### src/rtl/fifo_ram_ctrl_if.sv
// rtl/fifo_ram_ctrl_if.sv - producer/consumer handshake bundle for the FIFO RAM controller
interface fifo_ram_ctrl_if #(
  parameter int DATA_WIDTH = 32
);
  logic                  wrValid;
  logic [DATA_WIDTH-1:0] wrData;
  logic                  wrReady;
  logic                  rdValid;
  logic [DATA_WIDTH-1:0] rdData;
  logic                  rdReady;

  // Environment side: drives samples in and drains samples out
  modport master (
    output wrValid, wrData, rdReady,
    input  wrReady, rdValid, rdData
  );

  // Controller side
  modport slave (
    input  wrValid, wrData, rdReady,
    output wrReady, rdValid, rdData
  );
endinterface

### src/rtl/fifo_ram_ctrl.sv
// rtl/fifo_ram_ctrl.sv - FWFT FIFO pointer/flag controller around a dual-port RAM
module fifo_ram_ctrl #(
  parameter int ADDR_WIDTH = 4,
  parameter int DATA_WIDTH = 32,
  parameter int AF_THRESH  = (1 << ADDR_WIDTH) - 2
) (
  input  logic                  clk,
  input  logic                  rst_n,
  input  logic                  flush_i,
  fifo_ram_ctrl_if.slave        bus,
  output logic [ADDR_WIDTH:0]   level_o,
  output logic                  almostFull_o,
  output logic                  overflow_o,
  output logic                  underflow_o,
  output logic [ADDR_WIDTH-1:0] ramAddrA_o,
  output logic                  ramWriteA_o,
  output logic [DATA_WIDTH-1:0] ramWriteDataA_o,
  output logic [ADDR_WIDTH-1:0] ramAddrB_o,
  output logic                  ramWriteB_o,
  input  logic [DATA_WIDTH-1:0] ramReadDataB_i
);

  localparam int PW = ADDR_WIDTH + 1;
  localparam logic [PW-1:0] DEPTH_C = PW'(1 << ADDR_WIDTH);
  localparam logic [PW-1:0] AF_T    = PW'(AF_THRESH);

  // Pointers carry one extra MSB so full (DEPTH) and empty (0) are distinguishable
  logic [PW-1:0]         wr_ptr_q, wr_ptr_d;
  logic [PW-1:0]         rd_ptr_q, rd_ptr_d;
  logic                  rd_valid_q, rd_valid_d;
  logic [DATA_WIDTH-1:0] rd_data_q, rd_data_d;
  logic [PW-1:0]         level_q, level_d;
  logic                  ovf_q, ovf_d;
  logic                  unf_q, unf_d;

  logic [PW-1:0] ram_count;
  logic [PW-1:0] ram_count_d;
  logic          wr_ready;
  logic          wr_fire;
  logic          load;

  assign ram_count = wr_ptr_q - rd_ptr_q;
  // Full refuses writes even when a pop happens in the same cycle
  assign wr_ready  = (ram_count != DEPTH_C) && !flush_i;
  assign wr_fire   = bus.wrValid && wr_ready;
  // Refill the output register when it is empty or being drained this cycle
  assign load      = (ram_count != '0) && (!rd_valid_q || bus.rdReady) && !flush_i;

  // Next-state for pointers, output stage, level and sticky flags; flush wins over everything
  always_comb begin
    wr_ptr_d    = wr_ptr_q;
    rd_ptr_d    = rd_ptr_q;
    rd_valid_d  = rd_valid_q;
    rd_data_d   = rd_data_q;
    ovf_d       = ovf_q;
    unf_d       = unf_q;
    if (flush_i) begin
      wr_ptr_d   = '0;
      rd_ptr_d   = '0;
      rd_valid_d = 1'b0;
      ovf_d      = 1'b0;
      unf_d      = 1'b0;
    end else begin
      if (wr_fire) begin
        wr_ptr_d = wr_ptr_q + 1'b1;
      end
      if (load) begin
        rd_data_d  = ramReadDataB_i;
        rd_ptr_d   = rd_ptr_q + 1'b1;
        rd_valid_d = 1'b1;
      end else if (bus.rdReady && rd_valid_q) begin
        rd_valid_d = 1'b0;
      end
      if (bus.wrValid && !wr_ready) begin
        ovf_d = 1'b1;
      end
      if (bus.rdReady && !rd_valid_q) begin
        unf_d = 1'b1;
      end
    end
    ram_count_d = wr_ptr_d - rd_ptr_d;
    level_d     = ram_count_d + {{(PW-1){1'b0}}, rd_valid_d};
  end

  // State registers with asynchronous clear; rdData keeps its (don't-care) value on flush
  always_ff @(posedge clk or negedge rst_n) begin
    if (!rst_n) begin
      wr_ptr_q   <= '0;
      rd_ptr_q   <= '0;
      rd_valid_q <= 1'b0;
      rd_data_q  <= '0;
      level_q    <= '0;
      ovf_q      <= 1'b0;
      unf_q      <= 1'b0;
    end else begin
      wr_ptr_q   <= wr_ptr_d;
      rd_ptr_q   <= rd_ptr_d;
      rd_valid_q <= rd_valid_d;
      rd_data_q  <= rd_data_d;
      level_q    <= level_d;
      ovf_q      <= ovf_d;
      unf_q      <= unf_d;
    end
  end

  assign bus.wrReady     = wr_ready;
  assign bus.rdValid     = rd_valid_q;
  assign bus.rdData      = rd_data_q;
  assign level_o         = level_q;
  assign almostFull_o    = (level_q >= AF_T);
  assign overflow_o      = ovf_q;
  assign underflow_o     = unf_q;
  assign ramAddrA_o      = wr_ptr_q[ADDR_WIDTH-1:0];
  assign ramWriteA_o     = wr_fire;
  assign ramWriteDataA_o = bus.wrData;
  assign ramAddrB_o      = rd_ptr_q[ADDR_WIDTH-1:0];
  assign ramWriteB_o     = 1'b0;

endmodule

### src/flat_wrapper.sv
// flat-port wrapper written by rule: the top's interface ports become plain ports
module fifo_ram_ctrl_flat 
#(
  parameter int ADDR_WIDTH = 4,
  parameter int DATA_WIDTH = 32,
  parameter int AF_THRESH  = (1 << ADDR_WIDTH) - 2
)
  (clk, rst_n, flush_i, level_o, almostFull_o, overflow_o, underflow_o, ramAddrA_o, ramWriteA_o, ramWriteDataA_o, ramAddrB_o, ramWriteB_o, ramReadDataB_i, bus_wrValid, bus_wrData, bus_rdReady, bus_wrReady, bus_rdValid, bus_rdData);
  fifo_ram_ctrl_if #(.DATA_WIDTH(DATA_WIDTH)) bus_i ();
  input  logic clk;
  input  logic rst_n;
  input  logic flush_i;
  output logic [ADDR_WIDTH:0] level_o;
  output logic almostFull_o;
  output logic overflow_o;
  output logic underflow_o;
  output logic [ADDR_WIDTH-1:0] ramAddrA_o;
  output logic ramWriteA_o;
  output logic [DATA_WIDTH-1:0] ramWriteDataA_o;
  output logic [ADDR_WIDTH-1:0] ramAddrB_o;
  output logic ramWriteB_o;
  input  logic [DATA_WIDTH-1:0] ramReadDataB_i;
  input wire logic [$bits(bus_i.wrValid)-1:0] bus_wrValid;
  input wire logic [$bits(bus_i.wrData)-1:0] bus_wrData;
  input wire logic [$bits(bus_i.rdReady)-1:0] bus_rdReady;
  output wire logic [$bits(bus_i.wrReady)-1:0] bus_wrReady;
  output wire logic [$bits(bus_i.rdValid)-1:0] bus_rdValid;
  output wire logic [$bits(bus_i.rdData)-1:0] bus_rdData;
  assign bus_i.wrValid = bus_wrValid;
  assign bus_i.wrData = bus_wrData;
  assign bus_i.rdReady = bus_rdReady;
  assign bus_wrReady = bus_i.wrReady;
  assign bus_rdValid = bus_i.rdValid;
  assign bus_rdData = bus_i.rdData;
  fifo_ram_ctrl #(.ADDR_WIDTH(ADDR_WIDTH), .DATA_WIDTH(DATA_WIDTH), .AF_THRESH(AF_THRESH)) u_core (.clk(clk), .rst_n(rst_n), .flush_i(flush_i), .bus(bus_i), .level_o(level_o), .almostFull_o(almostFull_o), .overflow_o(overflow_o), .underflow_o(underflow_o), .ramAddrA_o(ramAddrA_o), .ramWriteA_o(ramWriteA_o), .ramWriteDataA_o(ramWriteDataA_o), .ramAddrB_o(ramAddrB_o), .ramWriteB_o(ramWriteB_o), .ramReadDataB_i(ramReadDataB_i));
endmodule
### config.mk
export PLATFORM = asap7
export DESIGN_NAME = fifo_ram_ctrl_flat
export DESIGN_NICKNAME = d
export VERILOG_FILES = /design/src/rtl/fifo_ram_ctrl_if.sv /design/src/rtl/fifo_ram_ctrl.sv /design/src/flat_wrapper.sv
export SDC_FILE = /design/constraint.sdc
export NUM_CORES = 1
export LEC_CHECK = 0
export ABC_AREA = 1
export BUFFER_PORTS_ARGS = -buffer_cell BUFx2_ASAP7_75t_R
export CAP_MARGIN = 10
export CORE_MARGIN = 1
export CORE_UTILIZATION = 45
export CORNER = TC
export DETAILED_ROUTE_END_ITERATION = 6
export PLACE_DENSITY = 0.87
export SKIP_CTS_REPAIR_TIMING = 1
export SYNTH_ARGS = -nofsm -noshare
export SYNTH_HDL_FRONTEND = slang
export SYNTH_SLANG_ARGS = --single-unit
### constraint.sdc
# times in ps, capacitances in fF
create_clock -name clk -period 680 [get_ports clk]
set_input_delay 68 -clock clk [delete_from_list [all_inputs] [get_ports clk]]
set_output_delay 68 -clock clk [all_outputs]
set_load 2 [all_outputs]
[Word-level counts from Yosys, hierarchy flattened]
Cells that the tools add are included.
Operators by class
  add/subtract/negate cells: 5
  magnitude comparators: 1
  equal/unequal tests: 1
  multiplexer cells: 11
  bitwise operators: 1
  reductions and logical operators: 15
Operator list (count)
  $mux W5: 4
  $add A5 B1 Y5 const B: 2
  $sub A5 B5 Y5: 2
  $logic_and A1 B1 Y1: 7
  $mux W1: 7
  $add A5 B1 Y5: 1
  $ge A5 B4 Y1 const B: 1
  $ne A5 B5 Y1 const B: 1
  $reduce_bool A5 Y1: 1
  $reduce_bool A2 Y1: 2
  $logic_not A1 Y1: 3
  $reduce_and A2 Y1: 1
  $logic_or A1 B1 Y1: 1
  $not A1 Y1: 1
Storage, ports and cells
  register bits after elaboration: 50
  input bits: 69
  output and inout port bits: 84
  logic and storage cells: 41

[Logic depth before layout (Yosys ltp)]
  depth after elaboration: 8
  gate-level depth with buffers: 16
  mapped depth without buffers: 16

[Least setup slack after synthesis]
OpenSTA, ideal clock, no wires.
  path kind: reg-to-reg
  start point: reg u_core.rd_ptr_q[2]
  end point: reg u_core.level_q[3], in the netlist u_core.level_o[3]
  library setup time: 18.9 ps
  arrival time: 472.6 ps
  data required time: 661.1 ps
  setup slack: 188.4 ps
  cell stages (with the launch flop): 14
  buffers on the path: 0
  clock period less this slack: 491.6 ps
  cells stage by stage: DFFASRHQNx1 > XNOR2x2 > NAND2x1 > OAI21x1 > XOR2x1 > AOI21x1 > NAND2x2 > AND2x2 > OR3x1 > XNOR2x2 > AND2x2 > FAx1 > FAx1 > XOR2x2
On the way
  longest elaborated chain between the ends: 8
  elaborated cells between the ends (all ways): 16
  those cells by class: add/sub: 4; eq/ne: 1; mux: 6; reduce/logical: 5
RTL lines
  start: declaration: RTL line fifo_ram_ctrl.sv:29  | logic [PW-1:0] rd_ptr_q, rd_ptr_d;
  start signal: assignment: RTL line fifo_ram_ctrl.sv:97  | rd_ptr_q <= rd_ptr_d;
  $sub A5 B5 Y5: RTL line fifo_ram_ctrl.sv:42  | assign ram_count = wr_ptr_q - rd_ptr_q;
  $ne A5 B5 Y1: RTL line fifo_ram_ctrl.sv:44  | assign wr_ready = (ram_count != DEPTH_C) && !flush_i;
  $logic_and A1 B1 Y1: RTL line fifo_ram_ctrl.sv:44
  net bus_wrReady: RTL line flat_wrapper.sv:26  | output wire logic [$bits(bus_i.wrReady)-1:0] bus_wrReady;
  $logic_and A1 B1 Y1: RTL line fifo_ram_ctrl.sv:45  | assign wr_fire = bus.wrValid && wr_ready;
  $mux W5: RTL line fifo_ram_ctrl.sv:64  | if (wr_fire) begin
  $mux W5: RTL line fifo_ram_ctrl.sv:57  | if (flush_i) begin
  $sub A5 B5 Y5: RTL line fifo_ram_ctrl.sv:81  | ram_count_d = wr_ptr_d - rd_ptr_d;
  $add A5 B1 Y5: RTL line fifo_ram_ctrl.sv:82  | level_d = ram_count_d + {{(PW-1){1'b0}}, rd_valid_d};
  net u_core.level_d[3]: RTL line fifo_ram_ctrl.sv:32  | logic [PW-1:0] level_q, level_d;
  end signal: assignment: RTL line fifo_ram_ctrl.sv:100  | level_q <= level_d;
  end: declaration: RTL line fifo_ram_ctrl.sv:32
The timed path passes the listed nets, and every way through them passes these cells.
A chain may end at the register's enable or synchronous reset.

[Worst setup path after layout]
  start point: reg u_core.wr_ptr_q[3]
  end point: reg u_core.level_q[3], in the netlist u_core.level_o[3]
On the way
  longest elaborated chain between the ends: 8
  elaborated cells between the ends (all ways): 16
  those cells by class: add/sub: 4; eq/ne: 1; mux: 6; reduce/logical: 5
RTL lines
  start: declaration: RTL line fifo_ram_ctrl.sv:28  | logic [PW-1:0] wr_ptr_q, wr_ptr_d;
  start signal: assignment: RTL line fifo_ram_ctrl.sv:96  | wr_ptr_q <= wr_ptr_d;
  $sub A5 B5 Y5: RTL line fifo_ram_ctrl.sv:42
  $reduce_bool A5 Y1: RTL line fifo_ram_ctrl.sv:47  | assign load = (ram_count != '0) && (!rd_valid_q || bus.rdReady) && !flush_i;
  $logic_and A1 B1 Y1 (2 in series): RTL line fifo_ram_ctrl.sv:47
  $mux W5: RTL line fifo_ram_ctrl.sv:67  | if (load) begin
  $mux W5: RTL line fifo_ram_ctrl.sv:57
  net u_core.rd_ptr_d[1]: RTL line fifo_ram_ctrl.sv:29
  $sub A5 B5 Y5: RTL line fifo_ram_ctrl.sv:81
  $add A5 B1 Y5: RTL line fifo_ram_ctrl.sv:82
  net u_core.level_d[3]: RTL line fifo_ram_ctrl.sv:32
The timed path passes the listed nets, and every way through them passes these cells.

==> impl_metrics.sql <==
INSERT INTO impl_metrics (metric_group, metric, value, unit) VALUES
('worst_setup_path', 'crit_fanout', '29', ''),
('synthesis', 'synthMostInstantiatedCell', 'INVx1_ASAP7_75t_R', ''),
('die', 'floorplan.die.height', '12.2', 'um'),
('synthesis', 'ys_types', '29', ''),
('timing', 'worst-slew-pin-transition', '212', 'ps'),
('synthesis', 'synthTopCellsByArea', 'DFFASRHQNx1_ASAP7_75t_R (41%), BUFx2_ASAP7_75t_R (8.5%), AND3x1_ASAP7_75t_R (6.8%), AO21x1_ASAP7_75t_R (6.8%), INVx1_ASAP7_75t_R (6.0%)', ''),
('cells_and_area', 'utilization', '53.1', '%'),
('timing', 'setup-violations-final', '0', ''),
('worst_setup_path', 'worst_path_most_repeated_cell', 'XOR2x2_ASAP7_75t_R', ''),
('die', 'io-pin-count', '153', ''),
('synthesis', 'synth.cell_area', '46.5', 'um^2'),
('cts', 'cts_tree', 'done', ''),
('cells_and_area', 'ratio_of_cells_with_drive_above_1_in_the_final_layout', '30.0', '%'),
('worst_setup_path', 'worst_ep_arrival_time', '591', 'ps'),
('placed_design', 'placed_cells_incl_taps', '513', ''),
('timing', 'max_slew_violation_total_from_the_final_report', '0', ''),
('synthesis', 'yosys.area.top_type_share', '40.7', '%'),
('timing', 'tns', '0', 'ps'),
('worst_setup_path', 'worst-endpoint-required', '723', 'ps'),
('cts', 'clk_transition_reported_paths', '44', 'ps'),
('synthesis', 'synth.largest_area_cell', 'DFFASRHQNx1_ASAP7_75t_R', ''),
('timing', 'final_period_util', '80.5', '%'),
('routing', 'drt-pass1-iter-count', '4', ''),
('cts', 'cts_htree_levels', '2', ''),
('synthesis', 'yosys_register_bits', '50', ''),
('cts', 'clkLatencyLatePin', '58', 'ps'),
('synthesis', 'ys_warn_count', '1', ''),
('die', 'floorplan.die_area', '148', 'um^2'),
('synthesis', 'avgSynthCellArea', '0.129', 'um^2'),
('flow_run', 'maxCapViolCount', '0', ''),
('power_and_ir_drop', 'power.ir.vdd_worst', '0.00298', 'V'),
('worst_setup_path', 'cp_top_family', 'XOR/XNOR gates', ''),
('power_and_ir_drop', 'total_power', '364', 'uW'),
('cts', 'cts_made_buffers', '5', ''),
('worst_setup_path', 'critical_path_launch_point_type', 'flip-flop', ''),
('timing', 'rsz0062_at_grt', 'false', ''),
('power_and_ir_drop', 'leakage', '0.0375', 'uW'),
('die', 'coreArea', '101', 'um^2'),
('worst_setup_path', 'critical_path.n_buffers_inverters', '1', ''),
('placed_design', 'numPortBuffers', '87', ''),
('worst_setup_path', 'worst_path_max_delay_cell', 'DFFASRHQNx1_ASAP7_75t_R', ''),
('synthesis', 'post_synth_most_frequent_cells', 'INVx1_ASAP7_75t_R (64), BUFx2_ASAP7_75t_R (54), DFFASRHQNx1_ASAP7_75t_R (50)', ''),
('timing', 'min_tclk_post_route', '548', 'ps'),
('cells_and_area', 'multi_input_comb_area', '19.9', 'um^2'),
('routing', 'm3WireLength', '432', 'um'),
('worst_setup_path', 'critical_path_class', 'reg -> reg', ''),
('global_route', 'via_count_of_the_first_global_routing_pass', '3127', ''),
('worst_setup_path', 'cpPeakStageDelay', '103', 'ps'),
('power_and_ir_drop', 'pwr_density_cell', '6810', 'nW/um^2'),
('status', 'outcome', 'finished, final reports clean', ''),
('die', 'initial_utilization', '46.1', '%'),
('routing', 'detail_route.vias_per_cell', '5.96', ''),
('timing', 'report.final.hold_viol_count', '0', ''),
('worst_setup_path', 'crit_path_end_kind', 'flip-flop', ''),
('global_route', 'largest_net_degree_at_the_start_of_global_routing', '51', ''),
('synthesis', 'ys_dominant_reg_cell', 'DFFASRHQNx1_ASAP7_75t_R', ''),
('cells_and_area', 'nFillCells', '510', ''),
('routing', 'dr.first_iter.drc_count', '123', ''),
('placed_design', 'dp_wirelength', '717', 'um'),
('cells_and_area', 'final_nets', '517', ''),
('cts', 'clkSinkCount', '50', ''),
('cells_and_area', 'area_growth', '15.0', '%'),
('worst_hold_path', 'min-delay-path-class', 'in -> reg', ''),
('cells_and_area', 'final-seq-area', '19.0', 'um^2'),
('synthesis', 'syn-instance-count', '360', ''),
('routing', 'detailroute.via_count', '3106', ''),
('routing', 'route.final.wire_length', '872', 'um'),
('routing', 'drc', '0', ''),
('timing', 'skew', '7.92', 'ps'),
('cells_and_area', 'finalNonFillerCells', '521', ''),
('timing', 'max-slew-margin-rel', '33.6', '%');
-- routing by layer --
layer,vias to the layer above,track usage [%],part of all wire [%]
M2,1589,14.7,31
M7,-,0,0
M3,226,15.4,50
M4,104,2.94,13
M5,8,2.76,6.4
M6,0,0.169,0.11
M1,1179,-,-
-- tightest hold or removal path, delay by kind of cell --
family	cells	cell delay [ps]
compound gates	1	17
buf+inv	1	15
simple gates	1	15
-- cell families after synthesis --
group	Yosys count	share of synthesized area [%]
buffers and inverters	128	16.4
and+or+nand+nor	87	19.8
AOI/OAI and AO/OA	75	16.4
DFF	50	40.7
xor gates and xnor gates	16	5.64
adders and majority gates	2	0.877
other	2	0.188
-- per-stage QoR --
step                      cell area, um^2  setup WS, ps  hold slack [ps]
after global placement               52.9           157             69.7
final                                53.5           132             34.3
after floorplan                      48.7           188             46.8
after global routing                 53.5           113             30.7
after detailed placement             52.9           144             69.8
after CTS                            53.5           136             33.0
-- area by class of cell --
class	instances	area share, %
tap	74	4.03
timing repair buffer	89	12.2
clock inverter	2	0.300
clock buffer	6	0.817
multi-input combinational	180	37.1
tie	51	4.17
inverter	69	5.96
sequential	50	35.4
-- path summary, 6_finish.rpt --
check / slack [ps] / from / to / cells after the start
hold reg to reg: 67 / u_core.bus.rdData[27]$_DFFE_PN0P_ / u_core.bus.rdData[27]$_DFFE_PN0P_ / 2
hold / removal: 34 / ramReadDataB_i[27] / u_core.bus.rdData[27]$_DFFE_PN0P_ / 3
max in group asynchronous: 591 / rst_n / u_core.bus.rdData[0]$_DFFE_PN0P_ / 1
min in group asynchronous: 48 / rst_n / u_core.bus.rdData[21]$_DFFE_PN0P_ / 1
setup / recovery: 132 / u_core.wr_ptr_q[3]$_DFF_PN0_ / u_core.level_o[3]$_DFF_PN0_ / 12
setup reg to reg: 132 / u_core.wr_ptr_q[3]$_DFF_PN0_ / u_core.level_o[3]$_DFF_PN0_ / 12
-- placed cells by master, fill, tap and decap left out --
cell                     synthesis  routed
TIEHIx1_ASAP7_75t_R              1      50
AND3x1_ASAP7_75t_R              36      36
AOI21x1_ASAP7_75t_R             19      19
OA21x2_ASAP7_75t_R               2       2
BUFx3_ASAP7_75t_R                4       2
NOR3x1_ASAP7_75t_R               3       3
AO21x2_ASAP7_75t_R               1       1
BUFx2_ASAP7_75t_R               54      93
NAND2x1_ASAP7_75t_R             10      10
INVx4_ASAP7_75t_R                1       2
INVx3_ASAP7_75t_R                4       5
INVx2_ASAP7_75t_R                0       1
XNOR2x1_ASAP7_75t_R              1       1
OAI21x1_ASAP7_75t_R             17      17
NAND3x1_ASAP7_75t_R              4       4
XNOR2x2_ASAP7_75t_R              4       4
NAND3x2_ASAP7_75t_R              3       3
AND2x2_ASAP7_75t_R               5       5
AO21x1_ASAP7_75t_R              36      36
XOR2x1_ASAP7_75t_R               3       3
NAND2x2_ASAP7_75t_R              6       6
XOR2x2_ASAP7_75t_R               8       8
NOR2x1_ASAP7_75t_R              17      17
NOR2x2_ASAP7_75t_R               2       2
OR3x1_ASAP7_75t_R                1       1
DFFASRHQNx1_ASAP7_75t_R         50      50
FAx1_ASAP7_75t_R                 2       2
INVx1_ASAP7_75t_R               64      63
TIELOx1_ASAP7_75t_R              1       1
-- where the power goes --
part           total [uW]  internal [uW]  switching, uW
logic                 193           82.4            111
clock network        37.1           10.3           26.8
registers             134            122           12.4
total                 364            215            150
-- sequential cells by signal (all words and copies together) (netlist names) --
| signal | count |
|---|---|
| u_core.level_o | 5 |
| u_core.bus.rdData | 32 |
| u_core.underflow_o | 1 |
| u_core.rd_ptr_q | 5 |
| u_core.wr_ptr_q | 5 |
| u_core.bus.rdValid | 1 |
| u_core.overflow_o | 1 |
No activity file was read; power rests on OpenSTA's default activity.
